<file path="src/rtl/pm_loader_pkg.sv">
// Shared types and constants for the program-memory loader.
package pm_loader_pkg;

    localparam int DEF_DATA_WIDTH = 32;
    localparam int DEF_ADD_WIDTH  = 7;
    localparam int DEF_WIDTH      = 8;

    // Flops in each pad synchronizer chain.
    localparam int SYNC_STAGES = 2;

    typedef enum logic [1:0] {
        HOLD  = 2'd0,
        LOAD  = 2'd1,
        WRITE = 2'd2,
        RUN   = 2'd3
    } state_t;

    // Bytes per instruction word; data width must be a multiple of the pad width.
    function automatic int calc_bpw(input int data_width, input int width);
        return data_width / width;
    endfunction

endpackage

</file>
<file path="src/rtl/pm_loader_if.sv">
// Pad-side inputs and program-memory/CPU-side outputs of the loader.
interface pm_loader_if
    import pm_loader_pkg::*;
#(
    parameter int DATA_WIDTH = DEF_DATA_WIDTH,
    parameter int ADD_WIDTH  = DEF_ADD_WIDTH,
    parameter int WIDTH      = DEF_WIDTH
);
    logic                  load_en;
    logic                  byte_strobe;
    logic [WIDTH-1:0]      byte_in;
    logic                  pm_wr_en;
    logic [ADD_WIDTH-1:0]  pm_addr;
    logic [DATA_WIDTH-1:0] pm_wdata;
    logic                  cpu_rst_n;
    logic [ADD_WIDTH:0]    word_count;
    logic                  full;

    // Pad / environment side.
    modport master (
        output load_en, byte_strobe, byte_in,
        input  pm_wr_en, pm_addr, pm_wdata, cpu_rst_n, word_count, full
    );

    // Loader side.
    modport slave (
        input  load_en, byte_strobe, byte_in,
        output pm_wr_en, pm_addr, pm_wdata, cpu_rst_n, word_count, full
    );
endinterface

</file>
<file path="src/rtl/pm_loader_sync_2ff.sv">
// Two-flop synchronizer for an asynchronous single-bit pad.
module sync_2ff
    import pm_loader_pkg::*;
(
    input  logic clk,
    input  logic rst_n,
    input  logic d,
    output logic q
);
    logic [SYNC_STAGES-1:0] chain;

    // Shift the pad level through the metastability chain.
    always_ff @(posedge clk or negedge rst_n) begin
        if (!rst_n) begin
            chain <= '0;
        end else begin
            // NOTE: sequential state always uses non-blocking assignment so every
            // flop samples the pre-edge value of its neighbour.
            chain <= {chain[SYNC_STAGES-2:0], d};
        end
    end

    assign q = chain[SYNC_STAGES-1];
endmodule

</file>
<file path="src/rtl/pm_loader.sv">
// Program-memory loader: assembles pad bytes into words, writes them at an
// auto-incrementing address and holds the CPU in reset while loading.
module pm_loader
    import pm_loader_pkg::*;
#(
    parameter int DATA_WIDTH = DEF_DATA_WIDTH,
    parameter int ADD_WIDTH  = DEF_ADD_WIDTH,
    parameter int WIDTH      = DEF_WIDTH
) (
    input  logic         clk,
    input  logic         rst_n,
    pm_loader_if.slave   bus
);
    localparam int BPW   = calc_bpw(DATA_WIDTH, WIDTH);
    localparam int CNT_W = (BPW > 1) ? $clog2(BPW) : 1;
    localparam logic [CNT_W-1:0]     LAST_BYTE = CNT_W'(BPW - 1);
    localparam logic [ADD_WIDTH-1:0] LAST_ADDR = '1;

    logic load_en_s;
    logic strobe_s;
    logic strobe_d;
    logic byte_event;

    state_t state;
    state_t next_state;

    logic take_byte;
    logic commit_write;
    logic drop_partial;
    logic clear_session;

    logic [CNT_W-1:0]      byte_cnt;
    logic [DATA_WIDTH-1:0] word_q;
    logic [ADD_WIDTH-1:0]  addr_q;
    logic [ADD_WIDTH:0]    count_q;
    logic                  full_q;
    logic                  wr_en_q;
    logic                  cpu_rst_n_q;

    sync_2ff u_sync_load_en (
        .clk   (clk),
        .rst_n (rst_n),
        .d     (bus.load_en),
        .q     (load_en_s)
    );

    sync_2ff u_sync_strobe (
        .clk   (clk),
        .rst_n (rst_n),
        .d     (bus.byte_strobe),
        .q     (strobe_s)
    );

    assign byte_event = strobe_s & ~strobe_d;

    // State register.
    always_ff @(posedge clk or negedge rst_n) begin
        if (!rst_n) begin
            state <= HOLD;
        end else begin
            state <= next_state;
        end
    end

    // Next-state and datapath control decode.
    always_comb begin
        // NOTE: every signal gets a default first so no path leaves it unassigned,
        // which would otherwise infer a latch.
        next_state    = state;
        take_byte     = 1'b0;
        commit_write  = 1'b0;
        drop_partial  = 1'b0;
        clear_session = 1'b0;
        unique case (state)
            HOLD: begin
                next_state = load_en_s ? LOAD : RUN;
            end
            LOAD: begin
                // Leaving load mode wins over a coincident byte.
                if (!load_en_s) begin
                    next_state   = RUN;
                    drop_partial = 1'b1;
                end else if (byte_event && !full_q) begin
                    take_byte = 1'b1;
                    if (byte_cnt == LAST_BYTE) begin
                        next_state = WRITE;
                    end
                end
            end
            WRITE: begin
                // The write always completes before load mode can end.
                commit_write = 1'b1;
                next_state   = load_en_s ? LOAD : RUN;
            end
            RUN: begin
                if (load_en_s) begin
                    next_state    = LOAD;
                    clear_session = 1'b1;
                end
            end
            default: next_state = HOLD;
        endcase
    end

    // Word assembly, address/count bookkeeping and registered outputs.
    always_ff @(posedge clk or negedge rst_n) begin
        if (!rst_n) begin
            strobe_d    <= 1'b0;
            byte_cnt    <= '0;
            word_q      <= '0;
            addr_q      <= '0;
            count_q     <= '0;
            full_q      <= 1'b0;
            wr_en_q     <= 1'b0;
            cpu_rst_n_q <= 1'b0;
        end else begin
            strobe_d <= strobe_s;

            if (clear_session) begin
                addr_q   <= '0;
                count_q  <= '0;
                byte_cnt <= '0;
                full_q   <= 1'b0;
            end

            if (drop_partial) begin
                byte_cnt <= '0;
            end

            // Little-endian assembly: each new byte enters at the top and the
            // first byte of a word ends up in the lowest lane.
            if (take_byte) begin
                word_q   <= DATA_WIDTH'({bus.byte_in, word_q} >> WIDTH);
                byte_cnt <= (byte_cnt == LAST_BYTE) ? '0 : byte_cnt + CNT_W'(1);
            end

            // Address wraps naturally; the last slot raises the sticky full flag.
            if (commit_write) begin
                addr_q  <= addr_q + ADD_WIDTH'(1);
                count_q <= count_q + (ADD_WIDTH + 1)'(1);
                if (addr_q == LAST_ADDR) begin
                    full_q <= 1'b1;
                end
            end

            // Write strobe is high exactly while the state register holds WRITE.
            wr_en_q     <= (next_state == WRITE);
            // CPU leaves reset one cycle after RUN is entered and drops on exit.
            cpu_rst_n_q <= (state == RUN) && (next_state == RUN);
        end
    end

    assign bus.pm_wr_en   = wr_en_q;
    assign bus.pm_addr    = addr_q;
    assign bus.pm_wdata   = word_q;
    assign bus.cpu_rst_n  = cpu_rst_n_q;
    assign bus.word_count = count_q;
    assign bus.full       = full_q;

endmodule
</file>
<file path="src/flat_wrapper.sv">
// flat-port wrapper written by rule: the top's interface ports become plain ports
module pm_loader_flat import pm_loader_pkg::*;
#(
    parameter int DATA_WIDTH = DEF_DATA_WIDTH,
    parameter int ADD_WIDTH  = DEF_ADD_WIDTH,
    parameter int WIDTH      = DEF_WIDTH
)
  (clk, rst_n, bus_load_en, bus_byte_strobe, bus_byte_in, bus_pm_wr_en, bus_pm_addr, bus_pm_wdata, bus_cpu_rst_n, bus_word_count, bus_full);
  pm_loader_if #(.DATA_WIDTH(DATA_WIDTH), .ADD_WIDTH(ADD_WIDTH), .WIDTH(WIDTH)) bus_i ();
  input  logic clk;
  input  logic rst_n;
  input wire logic [$bits(bus_i.load_en)-1:0] bus_load_en;
  input wire logic [$bits(bus_i.byte_strobe)-1:0] bus_byte_strobe;
  input wire logic [$bits(bus_i.byte_in)-1:0] bus_byte_in;
  output wire logic [$bits(bus_i.pm_wr_en)-1:0] bus_pm_wr_en;
  output wire logic [$bits(bus_i.pm_addr)-1:0] bus_pm_addr;
  output wire logic [$bits(bus_i.pm_wdata)-1:0] bus_pm_wdata;
  output wire logic [$bits(bus_i.cpu_rst_n)-1:0] bus_cpu_rst_n;
  output wire logic [$bits(bus_i.word_count)-1:0] bus_word_count;
  output wire logic [$bits(bus_i.full)-1:0] bus_full;
  assign bus_i.load_en = bus_load_en;
  assign bus_i.byte_strobe = bus_byte_strobe;
  assign bus_i.byte_in = bus_byte_in;
  assign bus_pm_wr_en = bus_i.pm_wr_en;
  assign bus_pm_addr = bus_i.pm_addr;
  assign bus_pm_wdata = bus_i.pm_wdata;
  assign bus_cpu_rst_n = bus_i.cpu_rst_n;
  assign bus_word_count = bus_i.word_count;
  assign bus_full = bus_i.full;
  pm_loader #(.DATA_WIDTH(DATA_WIDTH), .ADD_WIDTH(ADD_WIDTH), .WIDTH(WIDTH)) u_core (.clk(clk), .rst_n(rst_n), .bus(bus_i));
endmodule
</file>
<file path="config.mk">
export PLATFORM = asap7
export DESIGN_NAME = pm_loader_flat
export DESIGN_NICKNAME = d
export VERILOG_FILES = /design/src/rtl/pm_loader_pkg.sv /design/src/rtl/pm_loader_if.sv /design/src/rtl/pm_loader_sync_2ff.sv /design/src/rtl/pm_loader.sv /design/src/flat_wrapper.sv
export SDC_FILE = /design/constraint.sdc
export NUM_CORES = 1
export LEC_CHECK = 0
export CAP_MARGIN = 20
export CORE_MARGIN = 1
export CORE_UTILIZATION = 25
export CORNER = WC
export CTS_BUF_LIST = BUFx8_ASAP7_75t_R
export CTS_CLUSTER_DIAMETER = 20
export DETAILED_ROUTE_END_ITERATION = 12
export DONT_BUFFER_PORTS = 1
export GPL_ROUTABILITY_DRIVEN = 1
export SLEW_MARGIN = 20
export SYNTH_ARGS = -nofsm -noshare
export SYNTH_HDL_FRONTEND = slang
export SYNTH_SLANG_ARGS = --single-unit
</file>
<file path="constraint.sdc">
# times in ps, capacitances in fF
create_clock -name clk -period 1240 [get_ports clk]
set_clock_uncertainty 10 [all_clocks]
set_input_delay 124 -clock clk [delete_from_list [all_inputs] [get_ports clk]]
set_output_delay 124 -clock clk [all_outputs]
set_load 2 [all_outputs]
</file>
# Word-level counts from Yosys, hierarchy flattened
# Index checks and enable logic that the tools add are counted.
[word_totals]
output_inout_bits = 50
ff_bits = 59
input_bits = 12
[classes]
reduce_logical = 7
n_eq_ne = 7
n_addsub = 3
bitwise_logic = 2
mux = 25
[ops]
columns = ["op", "count"]
rows = [
  ["$mux W2", 9],
  ["$mux W8", 2],
  ["$mux W7", 2],
  ["$mux W1", 11],
  ["$eq A2 B2 Y1 const B", 5],
  ["$add A8 B1 Y8 const B", 1],
  ["$add A7 B1 Y7 const B", 1],
  ["$eq A7 B7 Y1 const B", 1],
  ["$pmux W2 S3", 1],
  ["$reduce_bool A3 Y1", 1],
  ["$add A2 B1 Y2 const B", 1],
  ["$eq A2 B1 Y1 const B", 1],
  ["$logic_and A1 B1 Y1", 2],
  ["$logic_not A2 Y1", 1],
  ["$reduce_bool A2 Y1", 1],
  ["$reduce_or A2 Y1", 1],
  ["$and A1 B1 Y1", 1],
  ["$logic_not A1 Y1", 1],
  ["$not A1 Y1", 1],
]

# Longest topological paths before layout
# Gate-level depths: netlist of run 1.
[logic_depth]
depth_word = 8
mapped_depth = 7

# Cells and area by module
# Synthesis of run 1 repeated with hierarchy kept, for this count alone.
[hier_totals]
cells_unflattened = 268
area_unflattened_um2 = 38.914
[by_module_without_submodules]
columns = ["mod", "n_inst", "area_per_inst_um2", "seq_area_each_um2", "cells_per_inst"]
rows = [
  ["pm_loader", 1, 37.019, 20.849, 258],
  ["sync_2ff", 2, 0.948, 0.758, 5],
]

# Least setup slack after synthesis of run 1
# No wires, ideal clock.
[synth_path]
kind = "reg-to-reg"
startpoint = "register u_core.state[0]"
endpoint = "register u_core.word_q[16], in the netlist u_core.bus.pm_wdata[16]"
path_slack_ps = 829.2
setup_ps = 34.2
arrival_ps = 366.6
n_path_buf = 2
required_ps = 1195.8
stages_incl_launch_ff = 7
synth_period_minus_slack_ps = 410.8
cell_sequence = "DFFASRHQNx1 > OR2x2 > OR4x1 > BUFx3 > BUFx6f > NAND2x1 > OA21x2"
[synth_between]
elab_chain_len = 2
[synth_lines]
columns = ["element", "line", "text"]
rows = [
  ["from (decl)", "pm_loader.sv:24", "state_t state;"],
  ["from (signal assigned)", "pm_loader.sv:61", "state <= next_state;"],
  ["$eq A2 B1 Y1", "pm_loader.sv:74", "unique case (state)"],
  ["$mux W1", "pm_loader.sv:74", ""],
  ["to (signal assigned)", "pm_loader.sv:133", "word_q <= DATA_WIDTH'({bus.byte_in, word_q} >> WIDTH);"],
  ["to (decl)", "pm_loader.sv:33", "logic [DATA_WIDTH-1:0] word_q;"],
]
# Every way passes these cells.
# A chain may end at the register's enable or synchronous reset.

# Worst setup path after layout of run 1
[layout_path]
startpoint = "register u_core.state[0]"
endpoint = "register u_core.word_q[14], in the netlist u_core.bus.pm_wdata[14]"
# The elaborated chain is that of the path after synthesis.

==> results of run 1 <==
[final timing paths]
path                                          startpoint                              to  slack, ps  cells past startpoint
setup / recovery                         u_core.state[0]         u_core.bus.pm_wdata[14]        791                      6
hold / removal                                     rst_n         u_core.bus.pm_wdata[24]          7                      0
setup reg to reg                         u_core.state[0]         u_core.bus.pm_wdata[14]        791                      6
hold reg to reg            u_core.u_sync_strobe.chain[0]   u_core.u_sync_strobe.chain[1]         58                      1
max in group asynchronous                          rst_n  u_core.u_sync_load_en.chain[1]       1189                      0
min in group clk                         bus_byte_strobe   u_core.u_sync_strobe.chain[0]         16                      0
[cell families (layout without fill, tap and decap cells)]
logic type | Yosys count | after routing
buffers and inverters | 72 | 81
and+or+nand+nor | 73 | 73
AOI/OAI and AO/OA | 60 | 60
DFF | 59 | 59
xor gates and xnor gates | 1 | 1
other | 1 | 59
[metal layers]
metal | vias to the layer above | track usage | part of all wire
M1 | 899 | - | -
M2 | 1315 | 0.08094 | 0.34
M3 | 126 | 0.08843 | 0.49
M4 | 61 | 0.02226 | 0.092
M5 | 0 | 0.02279 | 0.073
M6 | 0 | 0 | 0
M7 | - | 0 | 0
[stage by stage]
step	total power [mW]	hold WS, ps	instance area [um2]
after global routing	0.1157	3.987	45.78
after detailed placement	0.07282	58.27	43.11
after CTS	0.1126	6.461	45.29
final	0.1115	7.196	45.78
after floorplan	0.07019	57.23	41.31
after global placement	0.07262	57.97	43.11
[power by group]
part	switching (mW)	leakage [nW]	internal, mW
registers	0.00450	136	0.0438
logic	0.0128	216	0.0105
clock network	0.0155	38.8	0.0241
[flip-flops by register name, summed over array words and instances (netlist names), 2 cells and up]
name	cells
u_core.u_sync_load_en.chain	2
u_core.byte_cnt	2
u_core.u_sync_strobe.chain	2
u_core.bus.word_count	8
u_core.state	2
u_core.bus.pm_addr	7
u_core.bus.pm_wdata	32
[cell usage after synthesis]
| library cell | instances |
|---|---|
| AND2x2 | 12 |
| AND3x1 | 10 |
| AND4x1 | 1 |
| AND5x1 | 1 |
| AO21x1 | 24 |
| AO21x2 | 1 |
| AO221x1 | 1 |
| AO32x1 | 2 |
| BUFx2 | 4 |
| BUFx3 | 4 |
| BUFx5 | 1 |
| BUFx6f | 1 |
| DFFASRHQNx1 | 59 |
| INVx1 | 62 |
| NAND2x1 | 28 |
| NOR2x1 | 5 |
| NOR3x1 | 1 |
| OA211x2 | 4 |
| OA21x2 | 26 |
| OAI21x1 | 2 |
| OR2x2 | 3 |
| OR3x1 | 5 |
| OR4x1 | 4 |
| OR4x2 | 2 |
| OR5x1 | 1 |
| TIEHIx1 | 1 |
| XNOR2x2 | 1 |
[critical path, cell delays in order (launching register included)]
cell,delay [ps]
DFFASRHQNx1,126
OR2x2,53
OR4x1,57
BUFx3,53
BUFx12,60
NAND2x1,21
OA21x2,34
[final cells by class]
type	instances	area (um2)
fillers	699	105.1
flip-flops and latches	59	22.37
multi-input cells	134	12.74
inverters	62	2.712
well taps	90	2.624
tie cells	59	2.581
clock buffers	11	1.925
repair buffers	3	0.5832
clock inverters	5	0.2479
==> impl_metrics.py, run 1 <==
metrics = {
    "status": {
        "status": "finished, final reports clean",
    },
    "sta": {
        "slew_headroom": 0.6313,
        "finalSetupTns_ps": 0,
        "rsz0062_at_grt": "no",
        "finalSetupViolCount": 0,
        "slew_viol_final": 0,
        "fin_crit_sh": 0.3619,
        "tightest_slew_ps": 118.0,
        "max_clock_freq_mhz": 2228,
        "fin_ws_ps": 791.2,
        "min_period_ps": 448.8,
        "hold_violations": 0,
    },
    "critical_path": {
        "crit_fanout": 20,
        "critPathLaunchType": "flop",
        "path_class": "flop to flop",
        "critPathCaptureType": "flop",
        "arrival_ps": 481,
        "required_ps": 1273,
    },
    "layout": {
        "final_cell_mix": "INVx1, DFFASRHQNx1, TIEHIx1",
        "final_cells": 423,
        "fin_nets": 340,
        "area_delta_synth_final_pct": 18.09,
        "drive_gt1_frac": 0.1952,
        "layout_commonest_cell": "INVx1",
        "insertedDiodeCount": 0,
        "final_core_util": 0.3034,
    },
    "detailed_routing": {
        "drt_first_pass_iters": 3,
        "drc": 0,
        "routed_via_density": 5.676,
        "wl_um": 709,
        "m3_length_um": 349,
        "wl_m2_um": 241,
        "wire_per_inst_um": 1.676,
        "wl_m4_um": 65,
        "num_vias": 2401,
        "drtIter0Drc": 74,
        "drtAntennaViolNets": 0,
    },
    "grt": {
        "grt_util_all_layers": 0.04361,
        "grt_max_degree": 60,
        "grt.overflow.total": 0,
        "grt_pass1_vias": 2293,
        "grt_pass1_wl_mm": 1.143,
    },
    "floorplan": {
        "core.rowCount": 45,
        "die_area_um2": 208.9,
        "start_util": 0.2569,
        "die_h_um": 14.45,
        "core-area_um2": 150.9,
        "die_w_um": 14.45,
        "ioPinCount": 62,
    },
    "yosys": {
        "synthAdderAreaFrac": 0,
        "synth_area_um2": 38.77,
        "ys_types": 27,
        "ys_seq_area_frac": 0.5769,
        "avgSynthCellArea_um2": 0.1457,
        "synth_area_leaders": "DFFASRHQNx1, INVx1, OA21x2, NAND2x1, AO21x1",
        "yosysTopAreaCell": "DFFASRHQNx1",
        "syn_inst": 266,
        "synth-compound-area-share": 0.1531,
        "yosys.area_share.simple": 0.1715,
        "ys_warn_count": 1,
        "synth_comb_area_leader": "simple AND/OR/NAND/NOR gates",
        "synth_top_area_share": 0.5769,
        "ys_ff_latch": 59,
        "synth-xor-area-share": 0.004137,
    },
    "placed_design": {
        "place_congestion": 0.5147,
        "dp.cells": 405,
        "port_buffers": 0,
        "dpl.hpwl_um": 519.6,
        "place_ws_ps": 769.4,
    },
    "clock_tree": {
        "cts_buffer_depth": 2,
        "clk_pin_slew_ps": 20,
        "cts_max_level": 3,
        "cts-resized-gates": 0,
        "clock-sinks": 59,
        "hold_buffers": 0,
        "cts_tree": "done",
        "clk_latency_ps": 73,
        "root_buffer": "BUFx8",
        "cts_setup_buffers": 0,
        "cts_inserted_buffers": 9,
    },
    "pwr": {
        "power_density_nw_per_um2": 2435,
        "leakage_nw": 390.7,
        "vdd_drop_max_mv": 0.4875,
    },
    "run": {
        "maxCapViolCount": 0,
    },
    "worst_hold_path": {
        "hp-class": "input port to asynchronous set/reset pin",
    },
}
(Power assumes the default switching activity.)
==> run 2, diff against run 1 <==
==> constraint.sdc (replaced) <==
# times in ps, capacitances in fF
create_clock -name clk -period 430 [get_ports clk]
set_clock_uncertainty 10 [all_clocks]
set_input_delay 43 -clock clk [delete_from_list [all_inputs] [get_ports clk]]
set_output_delay 43 -clock clk [all_outputs]
set_load 2 [all_outputs]
==> impl_metrics.py, run 2 (synthesis results as in run 1) <==
metrics = {
    "floorplan": {
        "core.rowCount": 45,
        "die_area_um2": 208.9,
        "ioPinCount": 62,
        "core-area_um2": 150.9,
        "start_util": 0.2569,
        "die_h_um": 14.45,
        "die_w_um": 14.45,
    },
    "layout": {
        "final_cells": 456,
        "final_core_util": 0.3191,
        "nFillCells": 691,
        "register_area_um2": 22.37,
        "layout_commonest_cell": "INVx1",
        "largest_reg_flops": 32,
        "area_delta_synth_final_pct": 24.22,
        "fin_nets": 373,
        "insertedDiodeCount": 0,
        "drive_gt1_frac": 0.2732,
        "multi_input_area_um2": 12.74,
        "final_cell_mix": "INVx1, DFFASRHQNx1, TIEHIx1",
    },
    "detailed_routing": {
        "wl_um": 734,
        "drc": 0,
        "drtIter0Drc": 91,
        "routed_via_density": 5.579,
        "num_vias": 2544,
        "drtAntennaViolNets": 0,
        "wire_per_inst_um": 1.610,
        "drt_first_pass_iters": 4,
    },
    "clock_tree": {
        "clock-sinks": 59,
        "clk_pin_slew_ps": 20,
        "cts_max_level": 3,
        "cts_setup_buffers": 0,
        "root_buffer": "BUFx8",
        "clk_latency_ps": 73,
        "cts_inserted_buffers": 9,
        "cts_tree": "done",
        "cts_buffer_depth": 2,
    },
    "sta": {
        "rsz0062_at_grt": "no",
        "hold_violations": 0,
        "fin_crit_sh": 0.9773,
        "min_period_ps": 420.2,
        "slew_headroom": 0.6292,
        "finalSetupTns_ps": 0,
        "hold_ws_ps": 12.28,
        "tightest_slew_ps": 118.6,
        "finalSetupViolCount": 0,
        "slew_viol_final": 0,
        "max_clock_freq_mhz": 2380,
    },
    "pwr": {
        "leakage_nw": 424.8,
        "fin_total_pwr_mw": 0.3337,
        "vdd_drop_max_mv": 1.720,
        "power_density_nw_per_um2": 6930,
    },
    "grt": {
        "grt_pass1_vias": 2408,
        "grt.overflow.total": 0,
        "grt_max_degree": 45,
        "grt_util_all_layers": 0.04463,
        "grt_pass1_wl_mm": 1.172,
    },
    "critical_path": {
        "required_ps": 487,
        "path_cells": "OR2x2 -> OR4x1 -> BUFx6f -> AND2x2 -> AO21x1 -> BUFx2",
        "max_stage_delay_ps": 111,
        "arrival_ps": 477,
        "critPathLaunchType": "flop",
        "crit_fanout": 22,
        "crit_start": "u_core.state[0]",
        "critPathCapture": "u_core.bus.pm_wdata[24]",
        "r2r_start": "u_core.state[0]",
        "r2r_cells": 6,
        "critPathSlowestCell": "DFFASRHQNx1",
        "critPathCaptureType": "flop",
        "path_class": "flop to flop",
        "r2r_slack_ps": 10,
        "r2r-end": "u_core.bus.pm_wdata[24]",
    },
    "worst_hold_path": {
        "hold_start": "bus_byte_strobe",
        "hp-class": "input port to flop",
    },
    "run": {
        "maxCapViolCount": 0,
    },
    "placed_design": {
        "dpl.hpwl_um": 528.1,
        "port_buffers": 0,
        "place_congestion": 0.5387,
        "dp.cells": 414,
    },
    "status": {
        "status": "finished, final reports clean",
    },
}
==> run 2: cell count changes in the layout (fill, tap and decap cells not counted), sizes merged <==
cell	change
BUF	+33
==> run 2: worst min-delay path by stage <==
stage,to,slack (ps),cells after the start
6_report,u_core.u_sync_strobe.chain[0],12,3
5_1_grt,u_core.u_sync_strobe.chain[0],8,3
4_1_cts,u_core.u_sync_strobe.chain[0],11,3
3_5_place_dp,u_core.bus.pm_wdata[24],6,0
3_3_place_gp,u_core.bus.pm_wdata[24],6,0
2_1_floorplan,u_core.bus.cpu_rst_n,5,0
==> run 2: metal layers <==
metal	vias to the layer above	global-route usage	routed length (um)
M5	0	0.02672	59
M1	965	-	-
M6	0	0	0
M3	126	0.08800	354
M7	-	0	0
M2	1396	0.08947	269
M4	57	0.01565	51
==> run 2: stage by stage <==
stage / area (um2) / setup slack, ps
2_1_floorplan: 41.31 / 19.15
3_3_place_gp: 43.90 / 31.66
3_5_place_dp: 43.90 / 28.88
4_1_cts: 48.16 / 13.79
5_1_grt: 48.16 / 0.4869
6_report: 48.16 / 9.762
==> run 2: what timing repair did <==
item	4_1_cts	5_1_grt
hold buffers	26	0
endpoints found under the setup margin	0	0
endpoints found under the hold margin	69	0
==> run 2: cell type report <==
type / count / share of cell area
Clock inverter: 5 / 0.006963
Clock buffer: 11 / 0.03996
Inverter: 62 / 0.05631
Sequential cell: 59 / 0.4644
Tap cell: 90 / 0.05450
Timing Repair Buffer: 36 / 0.05964
Multi-Input combinational cell: 134 / 0.2646
Tie cell: 59 / 0.05359
==> run 2: power by group <==
group          switching (mW)  total [mW]  internal [mW]
Sequential             0.0128       0.139          0.126
Combinational          0.0413      0.0762         0.0346
Clock                  0.0476       0.118         0.0706
==> run 2: worst max-delay path: cells and delay by family (launching register included) <==
kind	cells	cell delay [ps]
and+or+nand+nor	3	172
DFF	1	111
buffers and inverters	2	83
AOI/OAI and AO/OA	1	33
==> run 3, diff against run 2 <==
--- a/config.mk
+++ b/config.mk
@@ -7,7 +7,7 @@
 export LEC_CHECK = 0
 export CAP_MARGIN = 20
 export CORE_MARGIN = 1
-export CORE_UTILIZATION = 25
+export CORE_UTILIZATION = 45
 export CORNER = WC
 export CTS_BUF_LIST = BUFx8_ASAP7_75t_R
 export CTS_CLUSTER_DIAMETER = 20
==> impl_metrics.py, run 3 (synthesis results as in run 1) <==
metrics = {
    "clock_tree": {
        "cts_tree": "done",
        "clock-sinks": 59,
        "clk_pin_slew_ps": 21,
        "cts_buffer_depth": 2,
        "cts_inserted_buffers": 9,
        "cts_max_level": 3,
        "clk_latency_ps": 74,
        "root_buffer": "BUFx8",
    },
    "grt": {
        "grt_max_degree": 57,
        "grt_pass1_vias": 2324,
        "grt_pass1_wl_mm": 1.112,
        "grt_util_all_layers": 0.07052,
        "grt.overflow.total": 0,
    },
    "pwr": {
        "p_sw_frac": 0.2929,
        "power_density_nw_per_um2": 7202,
        "p_sw_mw": 0.1009,
        "vdd_drop_max_mv": 2.115,
        "p_comb_frac": 0.218,
        "p_clk_frac": 0.378,
        "p_int_mw": 0.2431,
        "seqPwrFrac": 0.403,
        "leakage_nw": 429.2,
    },
    "layout": {
        "layout_commonest_cell": "INVx1",
        "fin_nets": 374,
        "largest_reg_flops": 32,
        "final_core_util": 0.5642,
        "finalInstanceArea_um2": 47.82,
        "drive_gt1_frac": 0.2779,
        "nFillCells": 483,
        "insertedDiodeCount": 0,
        "area_delta_synth_final_pct": 23.36,
        "final_cell_mix": "INVx1, DFFASRHQNx1, TIEHIx1",
    },
    "sta": {
        "hold_ws_ps": 11.96,
        "slew_headroom": 0.5632,
        "finalSetupTns_ps": 0,
        "tightest_slew_ps": 139.8,
        "hold_violations": 0,
        "max_clock_freq_mhz": 2393,
        "finalSetupViolCount": 0,
        "slew_viol_final": 0,
        "min_period_ps": 418.0,
        "rsz0062_at_grt": "no",
        "fin_crit_sh": 0.9720,
    },
    "detailed_routing": {
        "num_vias": 2517,
        "drt_first_pass_iters": 4,
        "wl_m4_um": 63,
        "wl_m2_um": 276,
        "wl_um": 679,
        "m3_length_um": 298,
        "drtAntennaViolNets": 0,
        "drtIter0Drc": 79,
        "wire_per_inst_um": 1.561,
        "drc": 0,
        "routed_via_density": 5.786,
    },
    "worst_hold_path": {
        "hp-class": "input port to asynchronous set/reset pin",
    },
    "critical_path": {
        "critPathCaptureType": "flop",
        "r2r_start": "u_core.state[0]",
        "r2r_cells": 6,
        "r2r-end": "u_core.bus.pm_wdata[28]",
        "path_class": "flop to flop",
        "r2r_slack_ps": 12,
        "crit_fanout": 45,
        "arrival_ps": 474,
        "critPathLaunchType": "flop",
        "required_ps": 486,
    },
    "floorplan": {
        "die_w_um": 11.28,
        "ioPinCount": 62,
        "start_util": 0.4573,
        "die_h_um": 11.28,
        "core-area_um2": 84.77,
        "die_area_um2": 127.3,
        "core.rowCount": 34,
    },
    "status": {
        "status": "finished, final reports clean",
    },
    "placed_design": {
        "place_congestion": 0.5104,
        "port_buffers": 0,
        "dpl.hpwl_um": 460.2,
        "placedInstanceArea_um2": 43.11,
    },
    "run": {
        "maxCapViolCount": 0,
    },
}
==> run 3: layout make-up <==
class | count | area [um2] | area share
tie | 59 | 2.581 | 0.05396
inverter | 62 | 2.712 | 0.05671
sequential | 59 | 22.37 | 0.4677
tap | 68 | 1.983 | 0.04146
clock buffer | 13 | 2.274 | 0.04756
multi-input combinational | 134 | 12.74 | 0.2665
timing repair buffer | 37 | 2.931 | 0.06128
clock inverter | 3 | 0.2333 | 0.004878
==> run 3: layer usage <==
metal	share of wire	vias up	track usage
M6	0	0	0
M1	-	967	-
M4	0.093	46	0.03067
M5	0.060	0	0.03452
M7	0	-	0
M3	0.44	128	0.1261
M2	0.41	1376	0.1598
==> run 3: worst max path at each step <==
| stage | from | cells past startpoint | slack (ps) | endpoint |
|---|---|---|---|---|
| 2_1_floorplan | u_core.state[0] | 6 | 19 | u_core.bus.pm_wdata[16] |
| 3_3_place_gp | u_core.state[0] | 5 | 32 | u_core.bus.pm_wdata[13] |
| 3_5_place_dp | u_core.bus.word_count[3] | 4 | 30 | u_core.bus.word_count[7] |
| 4_1_cts | u_core.state[1] | 6 | 11 | u_core.bus.pm_wdata[24] |
| 5_1_grt | u_core.state[0] | 6 | 7 | u_core.bus.pm_wdata[24] |
| 6_report | u_core.state[0] | 6 | 12 | u_core.bus.pm_wdata[28] |
==> run 3: power groups by stage <==
stage / registers (mW) / logic (mW) / clock network, mW
2_1_floorplan: 0.140 / 0.0620 / 0
3_3_place_gp: 0.141 / 0.0669 / 0
3_5_place_dp: 0.141 / 0.0673 / 0
4_1_cts: 0.139 / 0.0757 / 0.132
5_1_grt: 0.140 / 0.0800 / 0.136
6_report: 0.139 / 0.0752 / 0.130
==> run 3: repair_timing <==
action,in CTS,in global routing
hold endpoints to repair,69,0
hold buffers,26,0
setup buffers,0,2
endpoints found under the setup margin,0,8
==> run 3: critical path, cell delays in order, from the launching register on <==
cell and delay (ps):
DFFASRHQNx1 107, OR2x2 46, OR4x1 71, BUFx10 60, AND2x2 44, AO21x1 32
BUFx2 29
==> run 3: stage by stage <==
stage	worst slack [ps]	std cells	total power, mW
floorplan	19.15	324	0.2017
global placement	32.35	391	0.2081
detailed placement	29.87	391	0.2085
CTS	11.04	433	0.3467
global route	6.788	435	0.3569
finish	12.05	435	0.3444
